==> src/rtl/shift_exec_pkg.sv <==
// Shared definitions for the iterative shift/rotate unit: op encodings and FSM states.
package shift_exec_pkg;

    localparam logic [1:0] OP_ROL = 2'b00;
    localparam logic [1:0] OP_SLL = 2'b01;
    localparam logic [1:0] OP_ROR = 2'b10;
    localparam logic [1:0] OP_SRL = 2'b11;

    typedef enum logic [1:0] {
        StIdle  = 2'b00,
        StShift = 2'b01,
        StDone  = 2'b10
    } state_e;

endpackage

==> src/rtl/shift_stage.sv <==
// One conditional shift/rotate by 2^k; purely combinational, reused once per iteration.
module shift_stage
    import shift_exec_pkg::*;
#(
    parameter int unsigned WIDTH = 16,
    parameter int unsigned AMT_W = $clog2(WIDTH)
) (
    input  logic [WIDTH-1:0] data_i,
    input  logic [AMT_W-1:0] k_i,
    input  logic             en_i,
    input  logic [1:0]       op_i,
    output logic [WIDTH-1:0] data_o
);

    localparam logic [AMT_W:0] WidthL = (AMT_W+1)'(WIDTH);

    logic [AMT_W:0] sh_amt;
    logic [AMT_W:0] wrap_amt;

    // k never exceeds AMT_W-1, so the stage distance is at most WIDTH/2
    assign sh_amt   = (AMT_W+1)'(1) << k_i;
    assign wrap_amt = WidthL - sh_amt;

    always_comb begin
        data_o = data_i;
        if (en_i) begin
            unique case (op_i)
                OP_ROL:  data_o = (data_i << sh_amt) | (data_i >> wrap_amt);
                OP_SLL:  data_o = data_i << sh_amt;
                OP_ROR:  data_o = (data_i >> sh_amt) | (data_i << wrap_amt);
                OP_SRL:  data_o = data_i >> sh_amt;
                default: data_o = data_i;
            endcase
        end
    end

endmodule

==> src/rtl/shift_exec.sv <==
// Iterative barrel shifter: one binary stage per cycle, ready/valid in and out, kill abort.
// Define SHIFT_EXEC_ZERO_BYPASS_EN to send zero-amount operations straight to DONE.
module shift_exec
    import shift_exec_pkg::*;
#(
    parameter int unsigned WIDTH = 16,
    localparam int unsigned AMT_W = $clog2(WIDTH)
) (
    input  logic             clk_i,
    input  logic             rst_i,
    input  logic             in_valid_i,
    output logic             in_ready_o,
    input  logic [WIDTH-1:0] in_data_i,
    input  logic [AMT_W-1:0] in_amt_i,
    input  logic [1:0]       in_op_i,
    input  logic             kill_i,
    output logic             out_valid_o,
    input  logic             out_ready_i,
    output logic [WIDTH-1:0] out_data_o,
    output logic             busy_o
);

    localparam logic [AMT_W-1:0] KLast = AMT_W'(AMT_W - 1);

    state_e           state_q, state_d;
    logic [WIDTH-1:0] data_q, data_d;
    logic [AMT_W-1:0] amt_q, amt_d;
    logic [AMT_W-1:0] k_q, k_d;
    logic [1:0]       op_q, op_d;
    logic [WIDTH-1:0] stage_out;
    logic             zero_bypass;

    shift_stage #(
        .WIDTH (WIDTH),
        .AMT_W (AMT_W)
    ) u_stage (
        .data_i (data_q),
        .k_i    (k_q),
        .en_i   (amt_q[0]),
        .op_i   (op_q),
        .data_o (stage_out)
    );

`ifdef SHIFT_EXEC_ZERO_BYPASS_EN
    assign zero_bypass = (in_amt_i == '0);
`else
    assign zero_bypass = 1'b0;
`endif

    always_comb begin
        state_d = state_q;
        data_d  = data_q;
        amt_d   = amt_q;
        k_d     = k_q;
        op_d    = op_q;
        if (kill_i) begin
            state_d = StIdle;
        end else begin
            unique case (state_q)
                StIdle: begin
                    if (in_valid_i) begin
                        data_d  = in_data_i;
                        amt_d   = in_amt_i;
                        op_d    = in_op_i;
                        k_d     = '0;
                        state_d = zero_bypass ? StDone : StShift;
                    end
                end
                StShift: begin
                    // amt is consumed LSB-first so bit 0 always gates the current stage
                    data_d = stage_out;
                    amt_d  = amt_q >> 1;
                    k_d    = k_q + AMT_W'(1);
                    if (k_q == KLast) begin
                        state_d = StDone;
                    end
                end
                StDone: begin
                    if (out_ready_i) begin
                        state_d = StIdle;
                    end
                end
                default: state_d = StIdle;
            endcase
        end
    end

    always_ff @(posedge clk_i or posedge rst_i) begin
        if (rst_i) begin
            state_q <= StIdle;
            data_q  <= '0;
            amt_q   <= '0;
            k_q     <= '0;
            op_q    <= OP_ROL;
        end else begin
            state_q <= state_d;
            data_q  <= data_d;
            amt_q   <= amt_d;
            k_q     <= k_d;
            op_q    <= op_d;
        end
    end

    assign in_ready_o  = (state_q == StIdle);
    assign out_valid_o = (state_q == StDone);
    assign busy_o      = (state_q != StIdle);
    assign out_data_o  = data_q;

endmodule
==> config.mk <==
export PLATFORM = ihp-sg13g2
export DESIGN_NAME = shift_exec
export DESIGN_NICKNAME = d
export VERILOG_FILES = /design/src/rtl/shift_exec_pkg.sv /design/src/rtl/shift_stage.sv /design/src/rtl/shift_exec.sv
export SDC_FILE = /design/constraint.sdc
export NUM_CORES = 1
export LEC_CHECK = 0
export ABC_AREA = 1
export BUFFER_PORTS_ARGS = -buffer_cell sg13g2_buf_2
export CORE_ASPECT_RATIO = 1.4
export CORE_UTILIZATION = 30
export CTS_CLUSTER_DIAMETER = 120
export CTS_CLUSTER_SIZE = 4
export DETAILED_ROUTE_END_ITERATION = 7
export PLACE_DENSITY = 0.51
export SLEW_MARGIN = 20
export SYNTH_ARGS = -nofsm -noshare
export SYNTH_HDL_FRONTEND = slang
export SYNTH_HIERARCHICAL = 1
export SYNTH_SLANG_ARGS = --single-unit
==> constraint.sdc <==
create_clock -name clk_i -period 2.27 [get_ports clk_i]
set_clock_uncertainty 0.2 [all_clocks]
set_input_delay 0.3405 -clock clk_i [delete_from_list [all_inputs] [get_ports clk_i]]
set_output_delay 0.3405 -clock clk_i [all_outputs]
set_load 0.02 [all_outputs]
# Word-level counts from Yosys, hierarchy flattened
# Index checks and enable logic that the tools add are counted.
[op_classes]
mul = 0
n_lt_le_gt_ge = 0
n_reduce_logical = 8
n_addsub = 2
n_div = 0
mux = 13
n_shift = 5
n_bitwise = 3
eq_ne = 11
[op_table]
columns = ["op", "n"]
rows = [
  ["$pmux 16 s4", 1],
  ["$mux 16", 2],
  ["$or 16x16->16", 2],
  ["$pmux 16 s2", 1],
  ["$shl 16x5->16", 2],
  ["$shr 16x5->16", 2],
  ["$pmux 4 s2", 2],
  ["$reduce_and 3->1", 3],
  ["$mux 2", 4],
  ["$mux 4", 2],
  ["$eq 2x2->1 const B", 3],
  ["$ne 3x2->1 const B", 2],
  ["$pmux 2 s3", 1],
  ["$shl 1x4->5 const A", 1],
  ["$sub 5x5->5 const A", 1],
  ["$add 4x1->4 const B", 1],
  ["$eq 2x1->1 const B", 2],
  ["$eq 4x2->1 const B", 1],
  ["$logic_not 2->1", 2],
  ["$ne 2x2->1 const B", 2],
  ["$reduce_and 4->1", 1],
  ["$reduce_bool 2->1", 2],
  ["$ne 3x3->1 const B", 1],
  ["$not 1->1", 1],
]
[word_totals]
mem_bits_rw = 0
rom_bits = 0
memories = 0
ff_bits = 28
latchBits = 0
wordCells = 47
input_bits = 27
output_inout_bits = 19

# Depth between registers and ports, before layout
# Gate-level depths: netlist of run 1.
[depth]
depth_word = 7
mapped_depth = 16
mapped_depth_nobuf = 16

# Hierarchy
# The synthesis of run 1 kept the hierarchy.
[by_module_without_submodules]
columns = ["mod", "area_each_um2", "seq_area_each_um2", "cells_per_inst", "instances"]
rows = [
  ["shift_stage", 2980.8, 0.0, 374, 1],
  ["shift_exec", 2556.5, 1371.7, 161, 1],
]

# Worst setup path after synthesis of run 1
# No wires, ideal clock.
[synth_timing]
kind = "register to register"
from = "register k_q[0]"
to = "register data_q[8] (netlist: out_data_o[8])"
arrival_ns = 1.384
path_stages_with_launch = 13
period_less_slack_ns = 1.707
path_slack_ns = 0.563
required_time_ns = 1.947
setup_time_ns = 0.123
n_path_buf = 0
cell_sequence = "dfrbpq_1 > nor2_1 > nand3b_1 > nor2_1 > nor2_1 > o21ai_1 > nor2_1 > nor2_1 > nand2_1 > nand2_1 > nand2_1 > o21ai_1 > a21oi_2"
[synth_via]
elab_chain_len = 7
word_cells_on_any_way = 11
classes_between = "1 x add/sub; 5 x shift; 3 x mux; 2 x bitwise"
[synth_lines]
columns = ["item", "line_no", "text"]
rows = [
  ["start, declared", "shift_exec.sv:28", "logic [AMT_W-1:0] k_q, k_d;"],
  ["start signal, assigned", "shift_exec.sv:99", "k_q <= k_d;"],
  ["$shl 1x4->5 *", "shift_stage.sv:21", "assign sh_amt = (AMT_W+1)'(1) << k_i;"],
  ["$sub 5x5->5", "shift_stage.sv:22", "assign wrap_amt = WidthL - sh_amt;"],
  ["$shl 16x5->16 / $shr 16x5->16 (equally long branches)", "shift_stage.sv:30, shift_stage.sv:28", ""],
  ["$or 16x16->16, on equally long branches", "shift_stage.sv:30, shift_stage.sv:28", ""],
  ["$pmux 16 s4 *", "shift_stage.sv:27", "unique case (op_i)"],
  ["$mux 16 *", "shift_stage.sv:26", "if (en_i) begin"],
  ["named net stage_out[8]", "shift_exec.sv:30", "logic [WIDTH-1:0] stage_out;"],
  ["$pmux 16 s2 *", "shift_exec.sv:59", "unique case (state_q)"],
  ["end signal, assigned", "shift_exec.sv:97", "data_q <= data_d;"],
  ["end, declared", "shift_exec.sv:26", "logic [WIDTH-1:0] data_q, data_d;"],
]
# The timed path passes the listed nets; every way through them passes the cells marked *. The select of a mux whose other input is x is not followed.
# A chain may end at the register's enable or synchronous reset.

# Worst setup path after layout of run 1
[layout_timing]
from = "register k_q[2]"
to = "register data_q[3] (netlist: out_data_o[3])"
# The elaborated chain is that of the path after synthesis.

==> results.json, run 1 <==
{
  "maxCapViolations": 0,
  "yosysTopAreaCellShare_pct": 24.8,
  "place.gp.congestion": 0.580,
  "grt_use_total_pct": 7.71,
  "timing.final.ws_setup_ns": 0.154,
  "cts_tree": "built",
  "syn_inst": 535,
  "wl_per_cell_um": 27.0,
  "synth_area_leader_cell": "dfrbpq_1",
  "nNetsFinal": 645,
  "fill_cells": 1315,
  "synth_comb_area_leader": "simple AND/OR/NAND/NOR gates",
  "worst-slew-pin-transition_ns": 0.291,
  "cts_buffers": 5,
  "top_usage_layer": "Metal2",
  "dp_slack_ns": -0.0592,
  "rsz0062_at_grt": "no",
  "io_pins": 46,
  "wl_metal4_um": 1700,
  "crit_path_end_kind": "flip-flop",
  "finalCritPeriodShare_pct": 93.2,
  "core_um2": 18100,
  "htree_levels": 2,
  "drtIter0Drc": 336,
  "grt_first_pass_wirelength_um": 25500,
  "yosys.area_share.simple_pct": 47.6,
  "post-route-util_pct": 34.5,
  "worstPathRequired_ns": 2.10,
  "wl_um": 16600,
  "drive_gt1_share_pct": 12.5,
  "power_per_cell_area_nw_per_um2": 519,
  "grt_overflow": 0,
  "die_w_um": 150,
  "synthXorXnorAreaFrac_pct": 0,
  "num_rows": 42,
  "worstHoldPathType": "flip-flop to flip-flop",
  "synthMuxAreaShare_pct": 0.655,
  "ys.flop_type": "dfrbpq_1",
  "area_growth_pct": 13.1,
  "clock.fmax_mhz": 472,
  "dieArea_um2": 29300,
  "vdd_drop_max_mv": 5.76,
  "period_needed_ns": 2.12,
  "root_buffer": "buf_8",
  "dp_hpwl_um": 13800,
  "post-place-cells": 609,
  "metal3_length_um": 5730,
  "final_area_um2": 6270,
  "syn_area_per_cell_um2": 10.4,
  "cts_buffer_depth": 2,
  "cp_max_fo": 8,
  "cp-start-kind": "flip-flop",
  "use_metal3_pct": 9.37,
  "grt_antenna_before_repair": 0,
  "finalSetupViolCount": 0,
  "slew_violations": 0,
  "slew-limit-headroom_pct": 88.4,
  "synth-compound-area-share_pct": 18.5,
  "setup_tns_ns": 0,
  "synth_seq_cells": 28,
  "n_tap_cell": 0,
  "timing.hold.ws_ns": 0.0956,
  "p_leak_nw": 749,
  "path_class": "flip-flop to flip-flop",
  "hold_viol_final": 0,
  "first_global_vias": 3675,
  "place_area_um2": 6120,
  "clkSinkCount": 28,
  "firstDrtPassIters": 5,
  "yosys_warnings": 4,
  "grt_util_metal2_pct": 22.0,
  "drv_fanout": 0,
  "outcome": "finished clean",
  "synth_commonest_cells": "nand2_1 (167), nor2_1 (66), inv_1 (47)",
  "ys_seq_area_share_pct": 24.8,
  "arrival_ns": 1.95,
  "via_count": 3885,
  "io_buffers": 45,
  "clk_pin_slew_ns": 0.03,
  "drc": 0,
  "vias_per_cell": 6.31,
  "wl_metal2_um": 9130,
  "fp.dieH_um": 196,
  "yosys-top-cells-area": "dfrbpq_1 (25%), nand2_1 (22%), nor2_1 (8.7%)",
  "antenna_cells": 0,
  "grt_start_max_net_pins": 9,
  "stdcell_count": 616,
  "syn-cell-area_um2": 5540,
  "clk_latency_ns": 0.15,
  "metal4_usage_pct": 0.787,
  "p_total_mw": 3.25,
  "yosysMostFrequentCell": "nand2_1",
  "antenna_left": 0,
  "synth_fp_nets": 562,
  "initial_core_util_pct": 30.5,
  "synth_cell_types": 27
}
sequential cells by signal, summed over array words and instances (netlist names):
register / cells
out_data_o: 16
state_q: 2
amt_q: 4
k_q: 4
op_q: 2
final cells by class:
class,instances,area (um^2),share of cell area (%)
multi-input cells,439,3700,59.1
flip-flops and latches,28,1370,21.9
inverters,50,281,4.49
repair buffers,94,793,12.7
clock buffers,5,118,1.88
worst max-delay path: stages (launching register included):
cell and delay, ns:
dfrbpq_1 0.23, nor2_2 0.12, buf_2 0.17, buf_1 0.20, inv_1 0.21, a21oi_1 0.27
inv_1 0.10, a21oi_1 0.10, nand2_1 0.07, nand2_1 0.05, a21oi_1 0.06, a21oi_1 0.09
nand2_1 0.06, nand3_1 0.05
routing by layer:
metal,vias to the layer above,share of wire (%)
Metal4,7,10
Metal2,1728,55
Metal3,231,35
Metal5,-,0.23
Metal1,1919,-
final timing paths:
path / startpoint / to / slack (ns) / cells past startpoint
setup / recovery: k_q[2] / out_data_o[3] / 0.15 / 13
hold / removal: amt_q[3] / amt_q[3] / 0.1 / 2
setup reg to reg: k_q[2] / out_data_o[3] / 0.15 / 13
hold reg to reg: amt_q[3] / amt_q[3] / 0.1 / 2
max in group asynchronous: rst_i / out_data_o[8] / 1.19 / 3
min in group asynchronous: rst_i / k_q[2] / 0.37 / 2
cells in the final DEF, fill, tap and decap left out:
cell      count
nand2_1     167
nor2_1       65
buf_2        48
inv_1        47
a21oi_1      45
nand3_1      44
buf_1        44
o21ai_1      42
dfrbpq_1     28
nand2b_1     17
nor3_1       10
nor2b_1      10
a21oi_2       8
buf_8         6
a22oi_1       6
nor2_2        5
nand2_2       4
nand3b_1      4
a21o_1        3
nand4_1       3
nor3_2        2
inv_2         2
mux2_1        2
inv_4         1
a221oi_1      1
and2_1        1
buf_4         1
report_power, final:
| group | internal (mW) | switching (mW) |
|---|---|---|
| registers | 0.845 | 0.155 |
| logic | 0.671 | 1.29 |
| clock network | 0.163 | 0.131 |
| total | 1.68 | 1.57 |
cell families (layout without fill, tap and decap cells):
logic type	count (synthesis)	count (layout)
muxes	2	2
AOI/OAI and AO/OA	105	105
buffers and inverters	68	149
DFF	28	28
and+or+nand+nor	332	332
what timing repair did:
item | 4_1_cts | 5_1_grt
pin swaps | 1 | 0
hold buffers | 0 | 0
endpoints found under the setup margin | 2 | 7
setup buffers | 2 | 0
resized for setup | 0 | 1
Note: power is estimated with default switching activity, not from simulation.
==> inputs of run 2 (changes only) <==
CORE_MARGIN = 24   (was default)
SKIP_LAST_GASP = 1   (was default)
clock period = 2.38 ns   (was 2.27 ns; I/O delays follow)
==> run 2 against run 1 <==
Effect of this change:
- register-to-register slack better by 0.09 ns
- setup slack better by 0.089 ns
- global-route usage down 0.90 points
- combinational power down 8%
- sequential cell count unchanged
- clock power down 5%
- maximum frequency down 1.0%
- via count down 0.10%
- hold slack better by 0.0085 ns
==> results.json, run 2 (synthesis gave the netlist of run 1 again) <==
{
  "outcome": "finished clean",
  "n_tap_cell": 0,
  "largest_reg_flops": 16,
  "clkSinkCount": 28,
  "cts_buffer_depth": 2,
  "reg2reg_to": "out_data_o[10]",
  "antenna_left": 0,
  "p_leak_nw": 729,
  "fp.dieH_um": 209,
  "dp_hpwl_um": 14000,
  "endpoint": "out_data_o[10]",
  "final_common_cell": "nand2_1",
  "area_growth_pct": 12.2,
  "slew_violations": 0,
  "htree_levels": 2,
  "core_um2": 17800,
  "wl_metal2_um": 8810,
  "layout_common_cells": "nand2_1 (167), nor2_1 (65), inv_1 (47)",
  "path_class": "flip-flop to flip-flop",
  "metal3_length_um": 6160,
  "clock.fmax_mhz": 468,
  "max_stage_delay_ns": 0.24,
  "die_w_um": 163,
  "arrival_ns": 1.97,
  "initial_core_util_pct": 31.1,
  "grt_antenna_before_repair": 0,
  "r2r-start": "k_q[2]",
  "drc": 0,
  "vias_per_cell": 6.35,
  "period_needed_ns": 2.14,
  "maxCapViolations": 0,
  "power_per_cell_area_nw_per_um2": 490,
  "post-route-util_pct": 35.0,
  "antenna_cells": 0,
  "finalCritPeriodShare_pct": 89.8,
  "root_buffer": "buf_8",
  "drv_fanout": 0,
  "crit_top_cell": "nand2_1",
  "startpoint": "k_q[2]",
  "drive_gt1_share_pct": 12.3,
  "setup_tns_ns": 0,
  "timing.hold.ws_ns": 0.104,
  "cts_buffers": 5,
  "wl_per_cell_um": 27.7,
  "worst-slew-pin-transition_ns": 0.303,
  "p_total_mw": 3.04,
  "io_buffers": 45,
  "finalSetupViolCount": 0,
  "reg2reg_depth": 13,
  "stdcell_count": 611,
  "cp.buffers_inverters": 3,
  "worstHoldPathType": "flip-flop to flip-flop",
  "io_pins": 46,
  "post-place-cells": 603,
  "grt_start_max_net_pins": 9,
  "num_rows": 41,
  "cp-start-kind": "flip-flop",
  "nNetsFinal": 640,
  "drtIter0Drc": 334,
  "grt_first_pass_wirelength_um": 25700,
  "rsz0062_at_grt": "no",
  "wl_um": 16900,
  "r2r_setup_slack_ns": 0.24,
  "wl_metal4_um": 1920,
  "grt_overflow": 0,
  "slew-limit-headroom_pct": 87.9,
  "path_delay_family": "buffers and inverters",
  "crit_path_end_kind": "flip-flop",
  "grt_use_total_pct": 6.81,
  "cp_max_fo": 8,
  "clk_latency_ns": 0.15,
  "crit_chain": "nor2_2, buf_1, buf_1, inv_1, a21oi_1, o21ai_1, nor2b_1, a21oi_1, nand2_1, nand2_1, nand2_1, o21ai_1, a21oi_2",
  "cts_tree": "built",
  "vdd_drop_max_mv": 9.06,
  "cp_slowest_cell": "a21oi_1",
  "worst-path-stages": 13,
  "hold_viol_final": 0,
  "dieArea_um2": 34000,
  "first_global_vias": 3741,
  "worstPathRequired_ns": 2.21,
  "firstDrtPassIters": 5,
  "via_count": 3881,
  "place.gp.congestion": 0.555,
  "clk_pin_slew_ns": 0.03
}
[run 2: layout make-up]
| cell class | instances | area (um^2) |
|---|---|---|
| inverter | 50 | 281 |
| clock buffer | 5 | 118 |
| sequential | 28 | 1370 |
| timing repair buffer | 89 | 737 |
| fill | 1283 | 11600 |
| multi-input combinational | 439 | 3710 |
[run 2: worst register-to-register path: cells and delay by family, from the launching register on]
kind | cells | stage delay, ns
flops | 1 | 0.23
simple gates | 5 | 0.39
buf+inv | 3 | 0.60
compound gates | 5 | 0.59
[run 2: worst min path at each step]
| stage | start | slack (ns) | depth (start not counted) | to |
|---|---|---|---|---|
| 2_1_floorplan | amt_q[3] | 0.08 | 2 | amt_q[3] |
| 3_5_place_dp | amt_q[3] | 0.09 | 2 | amt_q[3] |
| 3_3_place_gp | amt_q[3] | 0.09 | 2 | amt_q[3] |
| 4_1_cts | amt_q[3] | 0.10 | 2 | amt_q[3] |
| 5_1_grt | amt_q[2] | 0.13 | 2 | amt_q[2] |
| 6_report | amt_q[3] | 0.10 | 2 | amt_q[3] |
[run 2: power breakdown]
part | switching, mW | internal, mW | total [mW]
Clock | 0.123 | 0.156 | 0.280
Combinational | 1.20 | 0.613 | 1.81
Sequential | 0.147 | 0.806 | 0.953
Total | 1.47 | 1.58 | 3.04
[run 2: through the flow]
| step | setup WS, ns | cell area [um^2] |
|---|---|---|
| floorplan | 0.673 | 5540 |
| global placement | -0.0134 | 6060 |
| detailed placement | 0.0156 | 6060 |
| CTS | 0.0129 | 6180 |
| global route | 0.0634 | 6210 |
| finish | 0.242 | 6210 |
[run 2: routing by layer]
layer   share of wire [%]  vias to the layer above  GRT usage (%)
Metal5               0.27                        -              0
Metal4                 11                        4           1.06
Metal3                 36                      228           8.72
Metal2                 52                     1738           18.8
Metal1                  -                     1911              -
[run 2: what timing repair did]
item / in CTS / in global routing
gates resized for setup: 0 / 2
setup buffers: 0 / 3
endpoints found under the setup margin: 0 / 6
hold buffers: 0 / 0
==> inputs of run 3 (changes only) <==
ABC_CLOCK_PERIOD_IN_PS = 2380   (was default)
CORE_MARGIN = default   (was 24)
==> run 3 against run 2 <==
Effect of this change:
- cell area up 0.55%
- critical endpoint is now out_data_o[12]
- largest cell class unchanged
- core utilization down 0.50 points
- power up 1.9%
- sequential cell count unchanged
==> results.json, run 3 (synthesis gave the netlist of run 1 again) <==
{
  "outcome": "finished clean",
  "vias_per_cell": 6.37,
  "area_growth_pct": 12.8,
  "layout_common_cells": "nand2_1 (167), nor2_1 (66), buf_2 (49)",
  "place.gp.congestion": 0.540,
  "metal3_length_um": 5850,
  "slew_violations": 0,
  "cts_hold_buffers": 0,
  "rsz0062_at_grt": "no",
  "grt_use_total_pct": 7.62,
  "arrival_ns": 1.93,
  "maxCapViolations": 0,
  "largest_reg_flops": 16,
  "cts_buffers": 5,
  "period_needed_ns": 2.10,
  "clk_pin_slew_ns": 0.03,
  "p_leak_nw": 747,
  "power_per_cell_area_nw_per_um2": 497,
  "cp-start-kind": "flip-flop",
  "r2r_setup_slack_ns": 0.28,
  "cts_tree": "built",
  "io_pins": 46,
  "dp_hpwl_um": 13600,
  "slew-limit-headroom_pct": 85.8,
  "firstDrtPassIters": 5,
  "first_global_vias": 3713,
  "fp.dieH_um": 196,
  "dp_slack_ns": 0.145,
  "antenna_left": 0,
  "finalSetupViolCount": 0,
  "grt_first_pass_wirelength_um": 25300,
  "drc": 0,
  "wl_per_cell_um": 26.9,
  "die_w_um": 150,
  "ctsResizeCount": 0,
  "setup_tns_ns": 0,
  "htree_levels": 2,
  "num_rows": 42,
  "post-place-cells": 602,
  "via_count": 3897,
  "nNetsFinal": 641,
  "core_um2": 18100,
  "worstPathRequired_ns": 2.21,
  "grt_start_max_net_pins": 9,
  "clkSinkCount": 28,
  "grt_antenna_before_repair": 0,
  "worst-slew-pin-transition_ns": 0.355,
  "vdd_drop_max_mv": 3.59,
  "clock.fmax_mhz": 477,
  "drive_gt1_share_pct": 12.9,
  "wl_metal4_um": 1810,
  "clk_latency_ns": 0.15,
  "worstHoldPathType": "flip-flop to flip-flop",
  "wl_metal2_um": 8720,
  "wl_um": 16400,
  "dieArea_um2": 29300,
  "root_buffer": "buf_8",
  "cp_max_fo": 8,
  "final_common_cell": "nand2_1",
  "crit_path_end_kind": "flip-flop",
  "path_class": "flip-flop to flip-flop",
  "drtIter0Drc": 243,
  "n_tap_cell": 0,
  "stdcell_count": 612,
  "antenna_cells": 0,
  "cts_buffer_depth": 2,
  "fill_cells": 1326,
  "finalCritPeriodShare_pct": 88.2,
  "drv_fanout": 0,
  "timing.final.ws_setup_ns": 0.282,
  "hold_viol_final": 0,
  "post-route-util_pct": 34.5,
  "io_buffers": 45,
  "initial_core_util_pct": 30.5,
  "grt_overflow": 0
}
## run 3: worst paths after layout
kind | from | endpoint | cells past startpoint
max | k_q[1] | out_data_o[12] | 12
max in group asynchronous | rst_i | out_data_o[10] | 4
min reg2reg | amt_q[3] | amt_q[3] | 2
min in group asynchronous | rst_i | amt_q[3] | 2
min | amt_q[3] | amt_q[3] | 2
max reg2reg | k_q[1] | out_data_o[12] | 12
## run 3: what timing repair did
action	in CTS	in global routing
hold endpoints to repair	0	0
setup buffers	0	5
endpoints found under the setup margin	0	4
## run 3: cell type report
cell class	count	area, um^2	area share [%]
multi-input combinational	439	3700	59.2
sequential	28	1370	22.0
timing repair buffer	90	780	12.5
inverter	50	281	4.50
clock buffer	5	118	1.89
## run 3: worst max-delay path, cell delays in order (launching register included)
cell	delay (ns)
dfrbpq_1	0.23
nor2_1	0.23
nand2_2	0.14
buf_4	0.12
buf_1	0.13
nor2_1	0.13
a21oi_1	0.10
o21ai_1	0.18
nand2b_1	0.12
nand3_1	0.10
a21oi_1	0.13
o21ai_1	0.10
a21oi_2	0.07
## run 3: power breakdown
| part | switching [mW] | internal (mW) | total, mW |
|---|---|---|---|
| Clock | 0.123 | 0.156 | 0.279 |
| Combinational | 1.22 | 0.659 | 1.88 |
| Sequential | 0.141 | 0.806 | 0.947 |
## run 3: through the flow
step           power, mW  hold WS [ns]  cell area (um^2)
2_1_floorplan       2.16        0.0765              5540
3_3_place_gp        2.80        0.0896              6080
3_5_place_dp        2.77        0.0915              6080
4_1_cts             3.06         0.103              6200
5_1_grt             3.36         0.126              6250
6_report            3.10        0.0994              6250
## run 3: per-layer routing
| metal | track usage (%) | vias to the layer above | part of all wire (%) |
|---|---|---|---|
| Metal5 | 0 | - | 0.43 |
| Metal4 | 1.20 | 10 | 11 |
| Metal3 | 9.82 | 204 | 36 |
| Metal2 | 20.6 | 1763 | 53 |
| Metal1 | - | 1920 | - |
